### src/rtl/multiplier_arbiter.sv
// Round-robin front end that shares one sequential multiplier between REQUESTERS
// clients; one transaction in flight, aborted with an error pulse after TIMEOUT cycles.
module multiplier_arbiter #(
   parameter int REQUESTERS = 4,
   parameter int WIDTH      = 4,
   parameter int TIMEOUT    = 32
) (
   input  logic                          clock,
   input  logic                          reset,
   input  logic [REQUESTERS-1:0]         request,
   input  logic [REQUESTERS*WIDTH-1:0]   operand_one,
   input  logic [REQUESTERS*WIDTH-1:0]   operand_two,
   output logic [REQUESTERS-1:0]         grant,
   output logic [REQUESTERS-1:0]         valid,
   output logic [2*WIDTH-1:0]            product,
   output logic                          error,
   output logic                          mul_start,
   output logic [WIDTH-1:0]              mul_one,
   output logic [WIDTH-1:0]              mul_two,
   input  logic                          mul_done,
   input  logic [2*WIDTH-1:0]            mul_product
);

   localparam int PTR_W   = $clog2(REQUESTERS);
   localparam int TIMER_W = $clog2(TIMEOUT) + 1;
   localparam logic [TIMER_W-1:0] TIMER_LAST = TIMER_W'(TIMEOUT - 1);
   localparam logic [PTR_W-1:0]   PTR_RESET  = PTR_W'(REQUESTERS - 1);

   typedef enum logic [1:0] {
      ST_IDLE    = 2'd0,
      ST_LAUNCH  = 2'd1,
      ST_WAIT    = 2'd2,
      ST_DELIVER = 2'd3
   } state_t;

   state_t                  state_q, state_d;
   logic [REQUESTERS-1:0]   grant_q, grant_d;
   logic [REQUESTERS-1:0]   valid_q, valid_d;
   logic [2*WIDTH-1:0]      product_q, product_d;
   logic                    error_q, error_d;
   logic                    start_q, start_d;
   logic [WIDTH-1:0]        one_q, one_d;
   logic [WIDTH-1:0]        two_q, two_d;
   logic [TIMER_W-1:0]      timer_q, timer_d;
   logic [PTR_W-1:0]        ptr_q, ptr_d;
   logic [PTR_W-1:0]        winner_q, winner_d;

   logic                    found_s;
   logic [PTR_W-1:0]        win_idx_s;
   logic [PTR_W-1:0]        cand_s;
   logic [WIDTH-1:0]        op_one_a [REQUESTERS];
   logic [WIDTH-1:0]        op_two_a [REQUESTERS];

   for (genvar g = 0; g < REQUESTERS; g++) begin : g_slice
      assign op_one_a[g] = operand_one[g*WIDTH +: WIDTH];
      assign op_two_a[g] = operand_two[g*WIDTH +: WIDTH];
   end

   // Rotating search: first requester above the pointer, wrapping around.
   always_comb begin
      found_s   = 1'b0;
      win_idx_s = '0;
      cand_s    = '0;
      for (int k = 1; k <= REQUESTERS; k++) begin
         cand_s = PTR_W'((int'(ptr_q) + k) % REQUESTERS);
         if (!found_s && request[cand_s]) begin
            found_s   = 1'b1;
            win_idx_s = cand_s;
         end else begin
            found_s   = found_s;
         end
      end
   end

   // Transaction sequencing; every output is produced as a registered next value.
   always_comb begin
      state_d   = state_q;
      grant_d   = grant_q;
      valid_d   = '0;
      product_d = product_q;
      error_d   = 1'b0;
      start_d   = 1'b0;
      one_d     = one_q;
      two_d     = two_q;
      timer_d   = timer_q;
      ptr_d     = ptr_q;
      winner_d  = winner_q;
      case (state_q)
         ST_IDLE: begin
            if (found_s) begin
               grant_d  = REQUESTERS'(1) << win_idx_s;
               winner_d = win_idx_s;
               one_d    = op_one_a[win_idx_s];
               two_d    = op_two_a[win_idx_s];
               start_d  = 1'b1;
               state_d  = ST_LAUNCH;
            end else begin
               state_d  = ST_IDLE;
            end
         end
         ST_LAUNCH: begin
            timer_d = '0;
            state_d = ST_WAIT;
         end
         ST_WAIT: begin
            // A completion in the final timer cycle still counts as success.
            if (mul_done) begin
               product_d = mul_product;
               valid_d   = grant_q;
               state_d   = ST_DELIVER;
            end else if (timer_q == TIMER_LAST) begin
               error_d = 1'b1;
               grant_d = '0;
               ptr_d   = winner_q;
               timer_d = '0;
               state_d = ST_IDLE;
            end else begin
               timer_d = timer_q + TIMER_W'(1);
            end
         end
         ST_DELIVER: begin
            grant_d = '0;
            ptr_d   = winner_q;
            state_d = ST_IDLE;
         end
         default: begin
            grant_d = '0;
            state_d = ST_IDLE;
         end
      endcase
   end

   // State and output registers, cleared asynchronously.
   always_ff @(posedge clock or posedge reset) begin
      if (reset) begin
         state_q   <= ST_IDLE;
         grant_q   <= '0;
         valid_q   <= '0;
         product_q <= '0;
         error_q   <= 1'b0;
         start_q   <= 1'b0;
         one_q     <= '0;
         two_q     <= '0;
         timer_q   <= '0;
         ptr_q     <= PTR_RESET;
         winner_q  <= '0;
      end else begin
         state_q   <= state_d;
         grant_q   <= grant_d;
         valid_q   <= valid_d;
         product_q <= product_d;
         error_q   <= error_d;
         start_q   <= start_d;
         one_q     <= one_d;
         two_q     <= two_d;
         timer_q   <= timer_d;
         ptr_q     <= ptr_d;
         winner_q  <= winner_d;
      end
   end

   assign grant     = grant_q;
   assign valid     = valid_q;
   assign product   = product_q;
   assign error     = error_q;
   assign mul_start = start_q;
   assign mul_one   = one_q;
   assign mul_two   = two_q;

endmodule

### config.mk
export PLATFORM = ihp-sg13g2
export DESIGN_NAME = multiplier_arbiter
export DESIGN_NICKNAME = d
export VERILOG_FILES = /design/src/rtl/multiplier_arbiter.sv
export SDC_FILE = /design/constraint.sdc
export NUM_CORES = 1
export LEC_CHECK = 0
export BUFFER_PORTS_ARGS = -buffer_cell sg13g2_buf_4
export CORE_MARGIN = 17
export CORE_UTILIZATION = 55
export CTS_CLUSTER_DIAMETER = 30
export CTS_CLUSTER_SIZE = 7
export DETAILED_ROUTE_END_ITERATION = 6
export PLACE_DENSITY_LB_ADDON = 0.3
export SYNTH_ARGS = -nofsm -noshare
export SYNTH_HDL_FRONTEND = slang
export SYNTH_SLANG_ARGS = --single-unit
### constraint.sdc
create_clock -name clock -period 1.6 [get_ports clock]
set_input_delay 0.32 -clock clock [delete_from_list [all_inputs] [get_ports clock]]
set_output_delay 0.32 -clock clock [all_outputs]
set_load 0.005 [all_outputs]
==> results of run 1 <==
[critical path, cell delays in order, from the launching register on]
cell and delay, ns:
dfrbpq_1 0.24, nand4_1 0.22, nor4_2 0.15, o21ai_1 0.19
and2_2 0.15, a21o_1 0.12
[kinds of logic (layout without fill, tap and decap cells)]
logic type,Yosys count,after routing,synth area share (%)
simple gates,75,75,19.8
compound gates,57,57,17.6
flops,38,38,52.4
mux,9,9,4.60
buf+inv,27,120,5.57
[metrics by stage]
step                      hold WS (ns)  area (sq um)  worst slack [ns]
final                            0.275          4790             0.424
after global routing             0.271          4790             0.287
after CTS                        0.279          4790             0.426
after detailed placement         0.271          4650             0.315
after global placement           0.263          4650             0.338
after floorplan                  0.254          3550             0.411
[final cells by class]
class                           count  share of cell area (%)
Clock buffer                        9                    2.73
Clock inverter                      2                   0.227
Inverter                           15                    1.71
Multi-Input combinational cell    141                    31.1
Sequential cell                    38                    38.9
Timing Repair Buffer               94                    25.3
[flip-flops by register name (all words and copies together), names as in the netlist]
name	cells
product	8
timer_q	6
grant	4
mul_one	4
mul_two	4
valid	4
ptr_q	2
state_q	2
winner_q	2
error	1
mul_start	1
[worst max path at each step]
stage	endpoint	slack, ns
finish	grant[1]	0.42
floorplan	error	0.41
detailed placement	mul_two[1]	0.31
global route	grant[2]	0.29
global placement	mul_two[0]	0.34
CTS	grant[1]	0.43
[synthesized netlist by cell type (all sizes together)]
master,n,share of area (%)
dfrbpq,38,52
inv,15,2.3
nand4,2,0.61
and2,24,6.2
nand3b,3,1.1
nor2,9,1.8
nand2b,8,2.0
mux2,9,4.6
nor3,7,2.0
and3,4,1.4
or2,2,0.51
nand3,1,0.26
nor2b,4,1.0
buf,12,3.3
a221oi,8,3.3
nand2,8,1.6
a22oi,17,5.2
o21ai,16,4.1
nor4,3,1.2
a21oi,7,1.8
a21o,9,3.2
[routing by layer]
metal,up-vias,GRT usage (%)
Metal1,944,-
Metal4,0,0
Metal3,38,11.9
Metal5,-,0
Metal2,786,22.7
[power groups by stage]
stage | clock (mW) | sequential (mW) | combinational [mW]
after global placement | 0 | 1.96 | 1.13
after global routing | 0.465 | 1.99 | 1.29
final | 0.416 | 1.95 | 1.15
after detailed placement | 0 | 1.97 | 1.15
after floorplan | 0 | 1.92 | 0.663
after CTS | 0.426 | 1.95 | 1.17
==> out/metrics.csv, run 1 <==
metric,value,unit
outcome,finished clean,
cts_root_buffer,buf_4,
hold-path-endpoint,error,
cts_setup_buffers,0,
top_layer_used,Metal4,
wire_per_inst,24.9,microns
clk_latency,0.23,ns
tightest_slew,0.264,ns
grt_usage,8.30,%
worstReg2RegEnd,grant[1],
clock_sinks,38,
multi_input_area,1490,sq um
synth.avg_cell_area,17.2,sq um
ys_ff_latch,38,
cp.arrival,1.29,ns
antenna_left,0,
area_growth_syn_to_layout,34.8,%
min_period_over_period,73.5,%
relSlewSlack,89.5,%
viasPerCell,5.91,
die_w,114,microns
htree_levels,3,
clkSlewWorstSetupHoldPaths,0.04,ns
stdcell_count,299,
r2r-start,timer_q[1],
setup_viol,0,
ir_worst_vdd,0.00386,V
final_cell_mix,"buf_4 (81), dfrbpq_1 (38), and2_1 (23)",
layout-drive-gt1-share,29.4,%
dieArea,13100,sq um
antenna_cells,0,
end_kind,flop,
cts_tree,done,
first_iter_violations,103,
core,6020,sq um
worstPathMaxFanout,6,
num_io_pins,73,
tap_cells,0,
yosys_warnings,1,
synth_cell_type_count,26,
drtPass1Iterations,4,
power.static_leakage,113,nW
layout_commonest_cell,buf_4,
maxClockFrequency,850,MHz
maxCapViolations,0,
wl_metal2,4310,microns
fin_util,79.5,%
synth_area,3550,sq um
finalMaxSlewViolations,0,
antenna_found_initial,0,
globalplace.congestion,0.502,
worstRegToRegCells,5,
wl_metal3,2950,microns
finClkSkew,0.00695,ns
total_power,3.52,mW
sw_frac_of_total,25.3,%
crit_type,flop to flop,
regArea,1860,sq um
hold_viol_final,0,
fillCellCount,265,
cp-startpoint,timer_q[1],
synthCells,206,
rsz0062_at_grt,no,
min_path_cells,1,
rows,20,
vias,1768,
postSynthNetCount,253,
grt_max_degree,9,
grt_overflow,0,
yosysSeqAreaShare,52.4,%
hp-class,flop to flop,
ctsHoldBuffers,0,
routed_wirelength,7440,microns
drv_fanout,0,
wl_metal4,182,microns
cp-start-kind,flop,
post_cts_resized,0,
dp.cells,288,
combPwrFrac,32.8,%
grt_pass1_wl,11900,microns
portBuffers,72,
rrSetupSlack,0.42,ns
required,1.71,ns
pwr_density_cell,735,nW/um^2
drc_errors,0,
finalSetupTns,0,ns
p_switching,0.891,mW
grt_pass1_vias,1835,
start_util,58.9,%
power_frac_clock,11.8,%
cts_buffers,9,
layout_min_cycle_time,1.18,ns
clockBufferDepth,2,
worstHoldStart,timer_q[5],
sequentialPowerShare,55.4,%
power.internal,2.63,mW
finalNetCount,346,
die_h,114,microns
dp_hpwl,6080,microns
Power figures use the tool's default switching activity.
==> run 2, diff against run 1 <==
CORE_UTILIZATION = 46   (was 55)
clock period = 1 ns   (was 1.6 ns; I/O delays follow)
==> out/metrics.csv, run 2 (synthesized netlist as in run 1, its figures left out) <==
metric,value,unit
outcome,"finished, violations left",
violations,setup timing,
cts_tree,done,
hp-class,primary input to asynchronous set/reset pin,
cp.arrival,1.10,ns
finalMaxSlewViolations,0,
antenna_found_initial,0,
finClkSkew,0.00523,ns
rows,22,
rsz0062_at_grt,yes,
clk_latency,0.23,ns
portBuffers,72,
maxClockFrequency,999,MHz
clock_sinks,38,
core,7260,sq um
tightest_slew,0.231,ns
grt_pass1_vias,1945,
min_period_over_period,100,%
slowest_stage,dfrbpq_2,
maxCapViolations,0,
crit_chain,"nand2b_1, a21o_1, o21ai_1, buf_4, a221oi_1, a22oi_1",
crit_type,flop to flop,
clkSlewWorstSetupHoldPaths,0.04,ns
clockBufferDepth,2,
viasPerCell,5.76,
grt_usage,7.63,%
pwr_density_cell,1150,nW/um^2
cts_root_buffer,buf_4,
dp_hpwl,6510,microns
wire_per_inst,24.0,microns
finalInstanceArea,5120,sq um
die_h,122,microns
grt_overflow,0,
htree_levels,3,
cp-start-kind,flop,
path_buf_inv,1,
die_w,122,microns
final_cell_mix,"buf_4 (83), buf_1 (44), dfrbpq_1 (36)",
drc_errors,0,
antenna_left,0,
end_kind,flop,
num_io_pins,73,
dieArea,14800,sq um
hold_viol_final,0,
layout-drive-gt1-share,31.6,%
drtPass1Iterations,4,
finalWorstSetupSlack,-0.00117,ns
finalNetCount,382,
layout_commonest_cell,buf_4,
worstPathMaxFanout,8,
fillCellCount,342,
drv_fanout,0,
cp_slowest_stage_delay,0.24,ns
ir_worst_vdd,0.00819,V
cts_buffers,9,
relSlewSlack,90.8,%
grt_max_degree,9,
start_util,48.9,%
setup_viol,1,
tap_cells,0,
largest_register_ffs,8,
ctsHoldBuffers,0,
placed_area,4890,sq um
globalplace.congestion,0.559,
layout_min_cycle_time,1.00,ns
dp_slack,-0.129,ns
power.static_leakage,174,nW
required,1.10,ns
antenna_cells,0,
routed_wirelength,8040,microns
vias,1928,
critical-path-top-delay-family,compound AO/OA/AOI/OAI gates,
grt_pass1_wl,12200,microns
first_iter_violations,109,
area_growth_syn_to_layout,44.3,%
-- run 2: cell count changes in the layout (fill, tap and decap cells not counted), sizes merged --
cell	delta
buf	+36
-- run 2: layout make-up --
| class | count | area, sq um | share of cell area [%] |
|---|---|---|---|
| inverters | 15 | 83.5 | 1.63 |
| clock inverters | 2 | 10.9 | 0.212 |
| repair buffers | 130 | 1520 | 29.6 |
| multi-input cells | 141 | 1520 | 29.6 |
| clock buffers | 9 | 131 | 2.55 |
| flip-flops and latches | 38 | 1870 | 36.4 |
-- run 2: worst paths after layout --
path                                 from    endpoint  slack [ns]  depth (start not counted)
setup reg to reg                 ptr_q[1]  mul_one[1]      -0.001                          6
setup / recovery                 ptr_q[1]  mul_one[1]      -0.001                          6
max in group asynchronous           reset  timer_q[4]        0.50                          4
min in group clock         mul_product[4]  product[4]        0.17                          2
hold reg to reg                timer_q[5]       error        0.29                          1
hold / removal                      reset  product[4]        0.17                          2
-- run 2: report_power, final --
part | switching [mW] | internal [mW]
clock network | 0.325 | 0.335
logic | 0.943 | 1.20
registers | 0.242 | 2.87
-- run 2: routing by layer --
metal	wire length (microns)	vias up	part of all wire, %	track usage [%]
Metal1	-	1014	-	-
Metal2	4180	860	52	20.1
Metal3	3600	54	45	11.5
Metal4	264	0	3.3	0
Metal5	0	-	0	0
-- run 2: repair_timing --
action / in CTS / in global routing
resized for setup: 2 / 9
setup buffers: 2 / 6
setup endpoints to repair: 9 / 16
pin swaps: 1 / 11
hold endpoints to repair: 0 / 0
-- run 2: metrics by stage --
| stage | TNS (ns) | utilization, % | total power [mW] | hold slack [ns] | instances |
|---|---|---|---|---|---|
| after floorplan | 0 | - | 4.13 | 0.254 | 206 |
| after detailed placement | -1.08 | 67.3 | 5.19 | 0.270 | 317 |
| after global routing | -0.671 | 70.5 | 6.26 | 0.146 | 335 |
| final | -0.00117 | 70.5 | 5.91 | 0.171 | 335 |
| after global placement | -0.736 | 67.3 | 5.11 | 0.272 | 317 |
| after CTS | 0 | 69.5 | 5.88 | 0.161 | 330 |
==> run 3, diff against run 2 <==
CORE_UTILIZATION = 55   (was 46)
clock period = 1.23 ns   (was 1 ns; I/O delays follow)
==> out/metrics.csv, run 3 (synthesized netlist as in run 1, its figures left out) <==
metric,value,unit
maxClockFrequency,904,MHz
total_power,4.65,mW
portBuffers,72,
cp_slowest_stage_delay,0.25,ns
power.static_leakage,117,nW
tap_cells,0,
relSlewSlack,90.6,%
cp-startpoint,ptr_q[1],
worstRegToRegCells,7,
pwr_density_cell,958,nW/um^2
num_io_pins,73,
finalNetCount,349,
finClkSkew,0.00229,ns
hold_viol_final,0,
grt_overflow,0,
worstReg2RegEnd,mul_one[0],
min_period_over_period,90.0,%
final_cell_mix,"buf_4 (81), dfrbpq_1 (38), and2_1 (23)",
htree_levels,3,
vias,1803,
min_path_cells,2,
cts_buffers,9,
finalSetupTns,0,ns
r2r-start,ptr_q[1],
clockBufferDepth,2,
die_h,114,microns
cp-start-kind,flop,
area_growth_syn_to_layout,36.5,%
layout-drive-gt1-share,30.5,%
rrSetupSlack,0.12,ns
drv_fanout,0,
setup_viol,0,
layout_min_cycle_time,1.11,ns
finalWorstSetupSlack,0.123,ns
tightest_slew,0.235,ns
ctsHoldBuffers,0,
grt_pass1_vias,1837,
path_buf_inv,2,
wire_per_inst,24.9,microns
worst-path-stages,7,
crit_chain,"buf_1, nor2b_2, o21ai_1, and3_1, buf_2, a221oi_1, a22oi_1",
antenna_found_initial,0,
grt_usage,8.13,%
core,6020,sq um
dp.cells,290,
rsz0062_at_grt,no,
crit_type,flop to flop,
clkSlewWorstSetupHoldPaths,0.04,ns
rows,20,
hp-class,primary input to flop,
viasPerCell,5.97,
dieArea,13100,sq um
clock_sinks,38,
cp.arrival,1.20,ns
routed_wirelength,7520,microns
globalplace.congestion,0.507,
critical-path-top-delay-family,compound AO/OA/AOI/OAI gates,
antenna_left,0,
end_kind,flop,
antenna_cells,0,
clk_latency,0.22,ns
first_iter_violations,82,
grt_max_degree,9,
layout_commonest_cell,buf_4,
cts_tree,done,
start_util,58.9,%
required,1.32,ns
maxCapViolations,0,
grt_pass1_wl,11600,microns
die_w,114,microns
stdcell_count,302,
slowest_stage,dfrbpq_1,
worstPathMaxFanout,8,
dp_hpwl,6160,microns
drc_errors,0,
crit_path_end,mul_one[0],
finalMaxSlewViolations,0,
drtPass1Iterations,4,
dp_slack,0.00110,ns
ir_worst_vdd,0.00757,V
largest_register_ffs,8,
outcome,finished clean,
cts_root_buffer,buf_4,
==> run 3: changes by cell type in the layout (fill, tap and decap cells not counted), sizes merged <==
cell and delta:
buf -33
==> run 3: power breakdown <==
group | internal [mW] | switching (mW)
Clock | 0.272 | 0.262
Combinational | 0.878 | 0.694
Sequential | 2.33 | 0.216
==> run 3: worst register-to-register path: stages (launching register included) <==
cell and delay, ns:
dfrbpq_1 0.25, buf_1 0.13, nor2b_2 0.05, o21ai_1 0.08, and3_1 0.15, buf_2 0.13, a221oi_1 0.11, a22oi_1 0.08
==> run 3: area by class of cell <==
| type | instances | area [sq um] |
|---|---|---|
| clock inverters | 2 | 10.9 |
| inverters | 15 | 81.6 |
| flip-flops and latches | 38 | 1860 |
| repair buffers | 97 | 1270 |
| clock buffers | 9 | 131 |
| fillers | 224 | 1180 |
| multi-input cells | 141 | 1500 |
==> run 3: per-layer routing <==
| metal | wire length [microns] | GRT usage (%) | vias up | part of all wire (%) |
|---|---|---|---|---|
| Metal4 | 231 | 0 | 0 | 3.1 |
| Metal2 | 4190 | 21.9 | 813 | 56 |
| Metal3 | 3100 | 11.8 | 43 | 41 |
| Metal1 | - | - | 947 | - |
| Metal5 | 0 | 0 | - | 0 |
==> run 3: worst min path at each step <==
stage	start	end	slack (ns)
after detailed placement	timer_q[5]	error	0.27
after global placement	timer_q[5]	error	0.26
after floorplan	timer_q[5]	error	0.25
after CTS	mul_product[0]	product[0]	0.22
final	mul_product[7]	product[7]	0.22
after global routing	mul_product[3]	product[3]	0.20
==> run 3: timing repair <==
action,4_1_cts,5_1_grt
setup buffers,0,1
resized for setup,0,3
endpoints found under the setup margin,0,4
==> run 3: per-stage QoR <==
step                utilization (%)  hold WS [ns]  instance area [sq um]
floorplan                         -         0.254                   3550
global placement               77.6         0.263                   4680
detailed placement             77.6         0.266                   4680
CTS                            80.0         0.217                   4820
global route                   80.5         0.203                   4850
finish                         80.5         0.223                   4850
